### src/rtl/mem_arb_pkg.sv
// Shared types and encodings for the fetch / load-store memory port arbiter.
package mem_arb_pkg;

  typedef enum logic [1:0] {
    IDLE  = 2'd0,
    FETCH = 2'd1,
    DATA  = 2'd2
  } arbState_t;

  localparam logic [1:0] ST_BYTE = 2'b00;
  localparam logic [1:0] ST_HALF = 2'b01;
  localparam logic [1:0] ST_WORD = 2'b10;

  localparam logic GNT_FETCH = 1'b0;
  localparam logic GNT_DATA  = 1'b1;

endpackage

### src/rtl/store_lane_align.sv
// Combinational store lane steering: byte strobes, lane-replicated write data
// and misalignment detection from the low address bits and storeCtrl.
module store_lane_align
  import mem_arb_pkg::*;
(
  input  logic [1:0]  byteOffset,
  input  logic [1:0]  storeCtrl,
  input  logic [31:0] wdata,
  output logic [3:0]  wstrb,
  output logic [31:0] laneData,
  output logic        misalign
);

  // NOTE: every output gets a default first so no path through the case
  // leaves a signal unassigned and infers a latch.
  always_comb begin
    wstrb    = 4'b0000;
    laneData = wdata;
    misalign = 1'b0;
    case (storeCtrl)
      ST_BYTE: begin
        wstrb    = 4'b0001 << byteOffset;
        laneData = {4{wdata[7:0]}};
      end
      ST_HALF: begin
        wstrb    = 4'b0011 << {byteOffset[1], 1'b0};
        laneData = {2{wdata[15:0]}};
        misalign = byteOffset[0];
      end
      default: begin
        // Reserved encoding behaves as a full word store.
        wstrb    = 4'b1111;
        misalign = |byteOffset;
      end
    endcase
  end

endmodule

### src/rtl/mem_port_arbiter.sv
// Shares one memory port between instruction fetch and load/store via a
// req/ready FSM. Define MEM_ARB_RR_EN for round-robin instead of data priority.
module mem_port_arbiter
  import mem_arb_pkg::*;
#(
  parameter int ADDR_W = 32,
  parameter int DATA_W = 32
) (
  input  logic              clk,
  input  logic              rstn,
  input  logic              fetchReq,
  input  logic [ADDR_W-1:0] fetchAddr,
  output logic [DATA_W-1:0] fetchRdata,
  output logic              fetchDone,
  input  logic              dataReq,
  input  logic [ADDR_W-1:0] dataAddr,
  input  logic              dataWe,
  input  logic [1:0]        storeCtrl,
  input  logic [DATA_W-1:0] dataWdata,
  output logic [DATA_W-1:0] dataRdata,
  output logic              dataDone,
  output logic              misalign,
  output logic              memReq,
  output logic [ADDR_W-1:0] memAddr,
  output logic              memWe,
  output logic [3:0]        memWstrb,
  output logic [DATA_W-1:0] memWdata,
  input  logic [DATA_W-1:0] memRdata,
  input  logic              memReady,
  output logic              busy
);

  arbState_t         state, nextState;
  logic              fetchElig, dataElig, pickData;
  logic              grantFetch, grantData, dataReject;
  logic [3:0]        alignStrb;
  logic [DATA_W-1:0] alignData;
  logic              alignMisalign;
  logic              unusedFetchLsb;

  assign unusedFetchLsb = ^fetchAddr[1:0];

  store_lane_align uAlign (
    .byteOffset (dataAddr[1:0]),
    .storeCtrl  (storeCtrl),
    .wdata      (dataWdata),
    .wstrb      (alignStrb),
    .laneData   (alignData),
    .misalign   (alignMisalign)
  );

`ifdef MEM_ARB_RR_EN
  logic lastGrant;

  always_ff @(posedge clk or negedge rstn) begin
    if (!rstn)           lastGrant <= GNT_DATA;
    else if (grantData)  lastGrant <= GNT_DATA;
    else if (grantFetch) lastGrant <= GNT_FETCH;
  end
`endif

  // A requester still holding req during its own done cycle is not eligible.
  always_comb begin
    fetchElig = fetchReq & ~fetchDone;
    dataElig  = dataReq & ~dataDone;
`ifdef MEM_ARB_RR_EN
    pickData  = dataElig & (~fetchElig | (lastGrant == GNT_FETCH));
`else
    pickData  = dataElig;
`endif
    grantData  = (state == IDLE) & pickData;
    grantFetch = (state == IDLE) & fetchElig & ~pickData;
    dataReject = grantData & dataWe & alignMisalign;
  end

  // NOTE: sequential state uses non-blocking assignments so every flop samples
  // pre-edge values regardless of process ordering.
  always_ff @(posedge clk or negedge rstn) begin
    if (!rstn) state <= IDLE;
    else       state <= nextState;
  end

  always_comb begin
    nextState = state;
    case (state)
      IDLE: begin
        if (grantData && !dataReject) nextState = DATA;
        else if (grantFetch)          nextState = FETCH;
      end
      FETCH, DATA: if (memReady) nextState = IDLE;
      default: nextState = IDLE;
    endcase
  end

  always_comb begin
    memReq = (state == FETCH) || (state == DATA);
    busy   = (state != IDLE);
  end

  // Access registers are loaded on grant and held until the access completes.
  always_ff @(posedge clk or negedge rstn) begin
    if (!rstn) begin
      memAddr    <= '0;
      memWe      <= 1'b0;
      memWstrb   <= 4'b0000;
      memWdata   <= '0;
      fetchRdata <= '0;
      dataRdata  <= '0;
      fetchDone  <= 1'b0;
      dataDone   <= 1'b0;
      misalign   <= 1'b0;
    end else begin
      fetchDone <= (state == FETCH) && memReady;
      dataDone  <= ((state == DATA) && memReady) || dataReject;
      misalign  <= dataReject;
      if (grantFetch) begin
        memAddr  <= {fetchAddr[ADDR_W-1:2], 2'b00};
        memWe    <= 1'b0;
        memWstrb <= 4'b0000;
      end else if (grantData && !dataReject) begin
        memAddr  <= {dataAddr[ADDR_W-1:2], 2'b00};
        memWe    <= dataWe;
        memWstrb <= dataWe ? alignStrb : 4'b0000;
        memWdata <= alignData;
      end
      if (state == FETCH && memReady) fetchRdata <= memRdata;
      if (state == DATA && memReady && !memWe) dataRdata <= memRdata;
    end
  end

endmodule

### config.mk
export PLATFORM = ihp-sg13g2
export DESIGN_NAME = mem_port_arbiter
export DESIGN_NICKNAME = d
export VERILOG_FILES = /design/src/rtl/mem_arb_pkg.sv /design/src/rtl/store_lane_align.sv /design/src/rtl/mem_port_arbiter.sv
export SDC_FILE = /design/constraint.sdc
export NUM_CORES = 1
export LEC_CHECK = 0
export BUFFER_PORTS_ARGS = -buffer_cell sg13g2_buf_2
export CORE_ASPECT_RATIO = 1.5
export CORE_MARGIN = 18
export CORE_UTILIZATION = 45
export DETAILED_ROUTE_END_ITERATION = 8
export GPL_ROUTABILITY_DRIVEN = 0
export PLACE_DENSITY = 0.76
export SLEW_MARGIN = 20
export SYNTH_ARGS = -nofsm -noshare
export SYNTH_HDL_FRONTEND = slang
export SYNTH_HIERARCHICAL = 1
export SYNTH_SLANG_ARGS = --single-unit
### constraint.sdc
create_clock -name clk -period 1.4 [get_ports clk]
set_input_delay 0.28 -clock clk [delete_from_list [all_inputs] [get_ports clk]]
set_output_delay 0.28 -clock clk [all_outputs]
set_load 0.005 [all_outputs]
==> summary.txt, run 1 <==
STA
  • Max-fanout violation count: 1
  • Crit path time final: about 1.2 ns
  • Worst Tran Pin Value: 0.291 ns
  • Final Hold Fails: 0
  • RSZ-0062 raised after global routing: no
  • Finish-stage setup viols: 0
  • Fmax: ~830 MHz
  • Worst Skew: ~0.0081 ns
  • Total Neg Setup Slack: 0 ns
  • Relative max-transition margin: 88.4%
  • Max Slew Vio Count: 0
  • Tcrit/Tclk final: roughly 86%

Yosys
  • Syn avg cell area: around 24 um2
  • Post-Syn Area: roughly 0.011 mm2
  • Synthesis-stage register bit count: ~140
  • Synth cell types: 28
  • Yosys warns: 4
  • Post-synthesis sequential area ratio: approximately 60%
  • Post-synthesis cell count: 471

Finish
  • Final-layout fill cell count: 1168
  • Most frequent cells in the layout: 294 x buf_2, 136 x dfrbpq_1, 128 x mux2_1
  • # diodes: 0
  • Share of cells above drive strength 1: between 40 and 50%
  • Post-layout nets: ~970
  • Commonest non-fill, non-tap cell in the layout: buf_2
  • Post-Layout Inst Area: 0.0152 mm2
  • Area growth syn-to-layout: 36.0%

Route
  • Vias per Instance: approximately 5.8
  • WL final: 27.2 mm
  • Number of DRC markers in iteration 0: 270
  • DRC: 0
  • Routed via count: between 4000 and 5000
  • Routed len/inst: between 30 and 40 um
  • DRT Pass-1 Iters: 4
  • Antenna Nets Post-Route: 0

Clock tree
  • Clk pin slew, worst setup/hold paths: 0.03 ns
  • H-tree levels: 5
  • CTS tree: done
  • Latest clock arrival within the worst-skew pair: ~0.36 ns
  • Root Buffer: buf_8
  • CTS hold repair buffers: 0
  • CTS sink count: 136
  • Post-CTS sizing: 0
  • CTS buffer count: 49
  • Largest buffer count on any clock path: 3
  • Number of setup buffers added after CTS: 0

Worst setup path
  • WP data arrival: around 1.4 ns
  • Worst Setup End Kind: flip-flop
  • CP max FO: 8
  • CP Launch Type: flip-flop
  • CP required: between 1.5 and 2 ns
  • Worst Setup Path Type: flip-flop to flip-flop

Die
  • Die X: between 150 and 200 um
  • Tap cells: 0
  • Initial core utilization: 46.0%
  • Core box area: 0.0242 mm2
  • Die height: ~230 um
  • Die Area: approximately 0.038 mm2
  • Cell Rows: 50
  • IO Pins: ~270

Global route
  • Metal3 usage: 13.9%
  • Most Crowded Layer GR: Metal2
  • Gr usage total: a little under a tenth
  • Global-route wire length before repair: around 39 mm
  • Number of global-route vias before repair: slightly above 5000
  • Largest net degree at the start of global routing: 17
  • Global routing usage on Metal2: 25.3%
  • Initial antenna violation count: 0
  • Metal4 GRT Util: less than 1%
  • GRT overflow: 0

Placement
  • PortBufs: 269
  • Detailed placement HPWL: ~22 mm
  • Area after DPL: 0.0136 mm2

Pwr
  • IR drop worst, VDD: between 15 and 20 mV
  • Leak: between 0.7 and 0.8 uW
  • Power Density: 1170 mW/mm2
  • Total power: about 18000 uW

Run
  • Max-Cap Viols: 0

Status
  • Status: complete, but fails checks
  • Failing checks: fanout limit

Hold path
  • Worst Hold Class: input pin to flip-flop
[critical path, cell delays in order, from the launching register on]
cell,delay [ns]
dfrbpq_1,0.22
nor2_2,0.12
inv_1,0.09
nor3_2,0.15
buf_4,0.16
buf_1,0.18
a21oi_2,0.07
a22oi_1,0.09
[state kept, by name (all words and copies together), names as in the netlist]
| name | count |
|---|---|
| memWdata | 32 |
| fetchDone | 1 |
| misalign | 1 |
| memWe | 1 |
| fetchRdata | 32 |
| memWstrb | 4 |
| memAddr | 30 |
| state | 2 |
| dataRdata | 32 |
| dataDone | 1 |
[through the flow]
| stage | worst slack [ns] | cells | utilization (%) | hold WS, ns |
|---|---|---|---|---|
| 2_1_floorplan | 0.107 | 472 | - | 0.274 |
| 3_3_place_gp | 0.0603 | 779 | 56.2 | 0.281 |
| 3_5_place_dp | 0.0376 | 779 | 56.2 | 0.287 |
| 4_1_cts | 0.190 | 836 | 62.6 | 0.0619 |
| 5_1_grt | 0.0887 | 836 | 62.6 | 0.0608 |
| 6_report | 0.191 | 836 | 62.6 | 0.0883 |
[area by class of cell]
cell class,count,area [um2],area share (%)
clock buffer,49,1500,9.92
inverter,35,192,1.27
multi-input combinational,260,3610,23.8
timing repair buffer,346,3130,20.7
clock inverter,8,43.5,0.287
sequential,136,6660,43.9
tie,2,14.5,0.0957
[synthesized netlist by cell type]
cell	instances	share of area, %
a21o_1	2	0.23
a21oi_1	27	2.2
a21oi_2	10	1.3
a22oi_1	29	2.8
and3_1	1	0.11
buf_1	11	0.72
buf_16	5	2.0
buf_2	11	0.90
buf_4	2	0.26
buf_8	10	2.1
dfrbpq_1	136	60
inv_1	34	1.7
inv_2	1	0.065
mux2_1	128	21
mux2_2	2	0.36
nand2_1	37	2.4
nand2b_1	3	0.24
nand3_1	5	0.41
nand3b_1	1	0.11
nor2_1	3	0.20
nor2_2	3	0.29
nor2b_2	1	0.11
nor3_1	1	0.081
nor3_2	1	0.15
o21ai_1	4	0.33
or2_1	1	0.081
tielo	1	0.065
xor2_1	1	0.13
[final timing paths]
check	from	to	slack (ns)	cells after the start
worst max-delay path	state[0]	memAddr[19]	0.19	7
worst min-delay path	memReady	state[1]	0.09	2
worst max register to register	state[0]	memAddr[19]	0.19	7
worst min register to register	memAddr[9]	memAddr[9]	0.29	2
max in group asynchronous	rstn	dataRdata[5]	0.75	3
min in group asynchronous	rstn	memAddr[29]	0.35	2
[logic make-up (layout without fill, tap and decap cells)]
group / after synthesis / in the layout / share of synthesized area, %
flops: 136 / 136 / 59.8
other cells: 1 / 2 / 0.0651
xor+xnor: 1 / 1 / 0.130
simple gates: 57 / 57 / 4.20
buf+inv: 74 / 438 / 7.75
mux: 130 / 130 / 21.2
compound gates: 72 / 72 / 6.88
[per-layer routing]
metal   vias to the layer above  routed length [um]
Metal5                        -                   0
Metal4                        0                 799
Metal3                      124               11500
Metal2                     2265               14900
Metal1                     2463                   -
[where the power goes]
group	switching (uW)	internal, uW	total [uW]
sequential	697	7930	8630
clock	1400	3400	4790
combinational	1820	2490	4310
No activity file was read; power rests on OpenSTA's default activity.
==> inputs of run 2 (changes only) <==
--- a/config.mk
+++ b/config.mk
@@ -7,11 +7,10 @@
 export LEC_CHECK = 0
 export BUFFER_PORTS_ARGS = -buffer_cell sg13g2_buf_2
 export CORE_ASPECT_RATIO = 1.5
-export CORE_MARGIN = 18
-export CORE_UTILIZATION = 45
+export CORE_UTILIZATION = 30
 export DETAILED_ROUTE_END_ITERATION = 8
 export GPL_ROUTABILITY_DRIVEN = 0
-export PLACE_DENSITY = 0.76
+export PLACE_DENSITY = 0.53
 export SLEW_MARGIN = 20
 export SYNTH_ARGS = -nofsm -noshare
 export SYNTH_HDL_FRONTEND = slang
==> run 2 against run 1 <==
  * The flow still finishes with violations (fanout limit)
  * Count of clock-buffer cells in the layout stayed put
  * Via count is 2.9% lower
  * Fmax is 1.3% lower
==> summary.txt, run 2 (same netlist as run 1, synthesis figures left out) <==
Finish
  • Post-Layout Inst Area: 0.0153 mm2 (was 0.0152 mm2)
  • # diodes: 0 (unchanged)
  • Share of cells above drive strength 1: 44.3% (was 44.0%)
  • Commonest non-fill, non-tap cell in the layout: buf_2 (unchanged)
  • Regs by FF count: dataRdata (32), fetchRdata (32), memWdata (32) (unchanged)
  • Multi-input logic area: 0.00361 mm2 (unchanged)
  • Area growth syn-to-layout: 37.2% (was 36.0%)
  • Final-layout fill cell count: 2202 (was 1168)
  • Post-layout nets: 965 (was 966)
  • Most frequent cells in the layout: 285 x buf_2, 136 x dfrbpq_1, 128 x mux2_1 (was 294 x buf_2, 136 x dfrbpq_1, 128 x mux2_1)
  • FF+latch area: 0.00666 mm2 (unchanged)

Worst setup path
  • CP required: 1.64 ns (was 1.63 ns)
  • Reg2Reg Launch Point: state[0] (unchanged)
  • CP Cell Sequence: nor2_2, inv_1, nor3_2, buf_8, buf_1, buf_1, a21oi_1, a22oi_1 (was nor2_2, inv_1, nor3_2, buf_4, buf_1, a21oi_2, a22oi_1)
  • Critical Path Start: state[0] (unchanged)
  • R2R depth: 8 (was 7)
  • Critical Path Most Common Cell: buf_1
  • WP data arrival: 1.47 ns (was 1.44 ns)
  • CP max stage cell: dfrbpq_1 (unchanged)
  • Largest stage delay on the critical path: 0.22 ns (about the same)
  • Worst Setup End Kind: flip-flop (unchanged)
  • CP Launch Type: flip-flop (unchanged)
  • Worst Setup Path Type: flip-flop to flip-flop (unchanged)
  • CP max FO: 8 (unchanged)
  • R2R setup slack: 0.17 ns (was 0.19 ns)

Route
  • DRC: 0 (unchanged)
  • WL final: 27.7 mm (was 27.2 mm)
  • DRT Pass-1 Iters: 4 (unchanged)
  • Vias per Instance: 5.64 (was 5.80)
  • Antenna Nets Post-Route: 0 (unchanged)
  • Number of DRC markers in iteration 0: 210 (was 270)
  • Routed len/inst: 33.2 um (was 32.6 um)
  • Routed via count: 4713 (was 4852)

Clock tree
  • CTS sink count: 136 (unchanged)
  • Clk pin slew, worst setup/hold paths: 0.03 ns (about the same)
  • Largest buffer count on any clock path: 3 (unchanged)
  • CTS tree: done (unchanged)
  • CTS hold repair buffers: 0 (unchanged)
  • Latest clock arrival within the worst-skew pair: 0.37 ns (was 0.36 ns)
  • Root Buffer: buf_8 (unchanged)
  • CTS buffer count: 49 (unchanged)
  • Post-CTS sizing: 0 (unchanged)
  • H-tree levels: 5 (unchanged)
  • Number of setup buffers added after CTS: 0 (unchanged)

Status
  • Failing checks: fanout limit (unchanged)
  • Status: complete, but fails checks (unchanged)

STA
  • Worst Tran Pin Value: 0.273 ns (was 0.291 ns)
  • Fmax: 816 MHz (was 827 MHz)
  • Worst Skew: 0.00372 ns (was 0.00807 ns)
  • Relative max-transition margin: 89.1% (was 88.4%)
  • Setup ws final: 0.175 ns (was 0.191 ns)
  • Finish-stage setup viols: 0 (unchanged)
  • RSZ-0062 raised after global routing: no (unchanged)
  • Total Neg Setup Slack: 0 ns (unchanged)
  • Max-fanout violation count: 1 (unchanged)
  • Final Hold Fails: 0 (unchanged)
  • Max Slew Vio Count: 0 (unchanged)
  • Hold WS: 0.0793 ns (was 0.0883 ns)
  • Crit path time final: 1.23 ns (was 1.21 ns)
  • Tcrit/Tclk final: 87.5% (was 86.4%)

Placement
  • Pre-CTS WS: 0.0111 ns (was 0.0376 ns)
  • PortBufs: 269 (unchanged)
  • Area after DPL: 0.0137 mm2 (was 0.0136 mm2)
  • Detailed placement HPWL: 22.5 mm (was 22.3 mm)

Die
  • Die height: 271 um (was 229 um)
  • Die X: 192 um (was 165 um)
  • IO Pins: 274 (unchanged)
  • Cell Rows: 62 (was 50)
  • Initial core utilization: 30.3% (was 46.0%)
  • Tap cells: 0 (unchanged)
  • Die Area: 0.0521 mm2 (was 0.0376 mm2)
  • Core box area: 0.0368 mm2 (was 0.0242 mm2)

Pwr
  • Leak: 1.47 uW (was 0.703 uW)
  • IR drop worst, VDD: 12.7 mV (was 15.8 mV)
  • Power Density: 1160 mW/mm2 (was 1170 mW/mm2)

Global route
  • Largest net degree at the start of global routing: 17 (unchanged)
  • Global-route wire length before repair: 40.5 mm (was 39.5 mm)
  • GRT overflow: 0 (unchanged)
  • Initial antenna violation count: 0 (unchanged)
  • Number of global-route vias before repair: 5223 (was 5098)
  • Gr usage total: 7.02% (was 9.58%)

Run
  • Max-Cap Viols: 0 (unchanged)

Hold path
  • Hold path depth: 2 (unchanged)
  • Worst Hold Class: input pin to flip-flop (unchanged)
  • Hold_sp: memReady (unchanged)
-- run 2: changes by cell type in the layout (fill, tap and decap cells not counted), sizes merged --
| cell | previous run | this run |
|---|---|---|
| buf | 395 | 394 |
-- run 2: cell type report --
class / instances / share of cell area, %
clock buffer: 49 / 9.84
timing repair buffer: 345 / 21.3
tie: 2 / 0.0949
clock inverter: 8 / 0.285
sequential: 136 / 43.6
multi-input combinational: 260 / 23.6
inverter: 35 / 1.26
-- run 2: critical path: cells and delay by family (launching register included) --
kind	cells	cell delay (ns)
AO/OA/AOI/OAI	2	0.11
buffers and inverters	4	0.48
flip-flops	1	0.22
AND/OR/NAND/NOR	2	0.29
-- run 2: final timing paths --
kind | end
worst max-delay path | memAddr[10]
worst min-delay path | state[1]
worst max register to register | memAddr[10]
worst min register to register | memAddr[30]
max in group asynchronous | memAddr[31]
min in group asynchronous | memAddr[7]
-- run 2: report_power, final --
part / switching [uW] / total, uW / internal, uW
logic: 1780 / 4370 / 2590
registers: 658 / 8590 / 7930
clock network: 1410 / 4820 / 3400
total: 3850 / 17800 / 13900
-- run 2: routing by layer --
metal,up-vias,GRT usage [%],routed length [um]
Metal5,-,0,0
Metal1,2461,-,-
Metal4,0,0.0842,483
Metal2,2194,17.7,15000
Metal3,58,10.9,12200
-- run 2: metrics by stage --
stage	power [uW]	cells	utilization [%]
3_5_place_dp	13100	778	37.4
2_1_floorplan	10800	472	-
4_1_cts	18000	835	41.6
5_1_grt	18600	835	41.6
6_report	17800	835	41.6
3_3_place_gp	13000	778	37.4
==> inputs of run 3 (changes only) <==
--- a/config.mk
+++ b/config.mk
@@ -5,8 +5,10 @@
 export SDC_FILE = /design/constraint.sdc
 export NUM_CORES = 1
 export LEC_CHECK = 0
+export ABC_CLOCK_PERIOD_IN_PS = 1400
 export BUFFER_PORTS_ARGS = -buffer_cell sg13g2_buf_2
 export CORE_ASPECT_RATIO = 1.5
+export CORE_MARGIN = 20
 export CORE_UTILIZATION = 30
 export DETAILED_ROUTE_END_ITERATION = 8
 export GPL_ROUTABILITY_DRIVEN = 0
==> run 3 against run 2 <==
  * Die area up 4.5%
  * Sequential share of layout area down 0.20 points
  * The run still ends with fanout limit unresolved
  * Via count up 0.83%
  * Critical endpoint is now memAddr[8]
  * Clock power about the same
  * Register-to-register slack better by 0.03 ns
  * Combinational power up 3%
==> summary.txt, run 3 (same netlist as run 1, synthesis figures left out) <==
Status
  • Status: complete, but fails checks (unchanged)
  • Failing checks: fanout limit (unchanged)

Worst setup path
  • WP data arrival: 1.43 ns (was 1.47 ns)
  • CP required: 1.63 ns (was 1.64 ns)
  • Worst Setup Path Type: flip-flop to flip-flop (unchanged)
  • Worst Setup End Kind: flip-flop (unchanged)
  • CP Launch Type: flip-flop (unchanged)
  • CP max FO: 8 (unchanged)

Route
  • DRT Pass-1 Iters: 4 (unchanged)
  • DRC: 0 (unchanged)
  • WL final: 28.9 mm (was 27.7 mm)
  • Number of DRC markers in iteration 0: 172 (was 210)
  • Antenna Nets Post-Route: 0 (unchanged)
  • Routed len/inst: 34.4 um (was 33.2 um)
  • Vias per Instance: 5.66 (was 5.64)
  • Routed via count: 4752 (was 4713)

Finish
  • Post-layout nets: 970 (was 965)
  • Most frequent cells in the layout: 289 x buf_2, 136 x dfrbpq_1, 128 x mux2_1 (was 285 x buf_2, 136 x dfrbpq_1, 128 x mux2_1)
  • FF+latch area: 0.00666 mm2 (unchanged)
  • Regs by FF count: dataRdata (32), fetchRdata (32), memWdata (32) (unchanged)
  • Commonest non-fill, non-tap cell in the layout: buf_2 (unchanged)
  • # diodes: 0 (unchanged)
  • Multi-input logic area: 0.00361 mm2 (unchanged)
  • Area growth syn-to-layout: 37.8% (was 37.2%)
  • Layout Utilization: 42.4% (was 41.6%)
  • Final-layout fill cell count: 2170 (was 2202)
  • Share of cells above drive strength 1: 44.6% (was 44.3%)

Global route
  • Global-route wire length before repair: 42.2 mm (was 40.5 mm)
  • Number of global-route vias before repair: 5297 (was 5223)
  • Gr usage total: 7.04% (was 7.02%)
  • Initial antenna violation count: 0 (unchanged)
  • GRT overflow: 0 (unchanged)
  • Largest net degree at the start of global routing: 17 (unchanged)

Clock tree
  • Clk pin slew, worst setup/hold paths: 0.02 ns (was 0.03 ns)
  • Post-CTS sizing: 0 (unchanged)
  • Number of setup buffers added after CTS: 0 (unchanged)
  • Largest buffer count on any clock path: 3 (unchanged)
  • CTS buffer count: 49 (unchanged)
  • Root Buffer: buf_8 (unchanged)
  • H-tree levels: 5 (unchanged)
  • CTS sink count: 136 (unchanged)
  • CTS tree: done (unchanged)
  • CTS hold repair buffers: 0 (unchanged)
  • Latest clock arrival within the worst-skew pair: 0.37 ns (about the same)

Run
  • Max-Cap Viols: 0 (unchanged)

Placement
  • Detailed placement HPWL: 23.8 mm (was 22.5 mm)
  • PortBufs: 269 (unchanged)
  • Pre-CTS WS: 0.0531 ns (was 0.0111 ns)

STA
  • Max-fanout violation count: 1 (unchanged)
  • Max Slew Vio Count: 0 (unchanged)
  • Fmax: 834 MHz (was 816 MHz)
  • Setup ws final: 0.201 ns (was 0.175 ns)
  • Tcrit/Tclk final: 85.6% (was 87.5%)
  • Relative max-transition margin: 89.4% (was 89.1%)
  • Finish-stage setup viols: 0 (unchanged)
  • Worst Tran Pin Value: 0.266 ns (was 0.273 ns)
  • RSZ-0062 raised after global routing: no (unchanged)
  • Crit path time final: 1.20 ns (was 1.23 ns)
  • Hold WS: 0.0899 ns (was 0.0793 ns)
  • Worst Skew: 0.00858 ns (was 0.00372 ns)
  • Final Hold Fails: 0 (unchanged)
  • Total Neg Setup Slack: 0 ns (unchanged)

Pwr
  • Power Density: 1170 mW/mm2 (was 1160 mW/mm2)
  • Leak: 1.43 uW (was 1.47 uW)
  • IR drop worst, VDD: 12.1 mV (was 12.7 mV)

Die
  • Core box area: 0.0362 mm2 (was 0.0368 mm2)
  • Cell Rows: 61 (was 62)
  • Initial core utilization: 30.8% (was 30.3%)
  • Die Area: 0.0545 mm2 (was 0.0521 mm2)
  • Die height: 276 um (was 271 um)
  • Tap cells: 0 (unchanged)
  • Die X: 197 um (was 192 um)
  • IO Pins: 274 (unchanged)

Hold path
  • Worst Hold Class: input pin to flip-flop (unchanged)
run 3: cell count changes in the layout (fill, tap and decap cells not counted), sizes merged:
cell	before	now
buf	394	399
run 3: worst paths after layout:
check / start / endpoint / slack [ns] / cells after the start
worst max register to register: state[0] / memAddr[8] / 0.20 / 7
worst min register to register: memAddr[7] / memAddr[7] / 0.29 / 2
worst max-delay path: state[0] / memAddr[8] / 0.20 / 7
worst min-delay path: memReady / state[1] / 0.09 / 2
min in group asynchronous: rstn / fetchRdata[14] / 0.28 / 2
max in group asynchronous: rstn / memAddr[14] / 0.74 / 3
run 3: report_power, final:
group          internal (uW)  total (uW)  switching, uW
Clock                   3400        4830           1430
Combinational           2620        4480           1860
Sequential              7930        8600            663
Total                  13900       17900           3950
run 3: layout make-up:
type / instances / share of cell area [%]
Clock inverter: 8 / 0.284
Sequential cell: 136 / 43.4
Inverter: 35 / 1.25
Multi-Input combinational cell: 260 / 23.5
Clock buffer: 49 / 9.79
Timing Repair Buffer: 350 / 21.7
Tie cell: 2 / 0.0945
run 3: through the flow:
| stage | instance area, um2 | power (uW) | cells |
|---|---|---|---|
| final | 15400 | 17900 | 840 |
| after global routing | 15400 | 18800 | 840 |
| after CTS | 15400 | 18100 | 840 |
| after detailed placement | 13800 | 13200 | 783 |
| after global placement | 13800 | 13100 | 783 |
| after floorplan | 11200 | 10800 | 472 |
run 3: critical path, stage by stage (launching register included):
cell      delay [ns]
dfrbpq_1        0.22
nor2_2          0.11
inv_1           0.07
nor3_2          0.20
buf_8           0.14
buf_2           0.12
buf_2           0.12
a22oi_1         0.09
run 3: per-layer routing:
layer   vias up  part of all wire [%]  wire length (um)  global-route usage [%]
Metal3       66                    45             12900                    11.1
Metal4        0                   1.7               484                       0
Metal1     2473                     -                 -                       -
Metal5        -                     0                 0                       0
Metal2     2213                    54             15400                    17.7
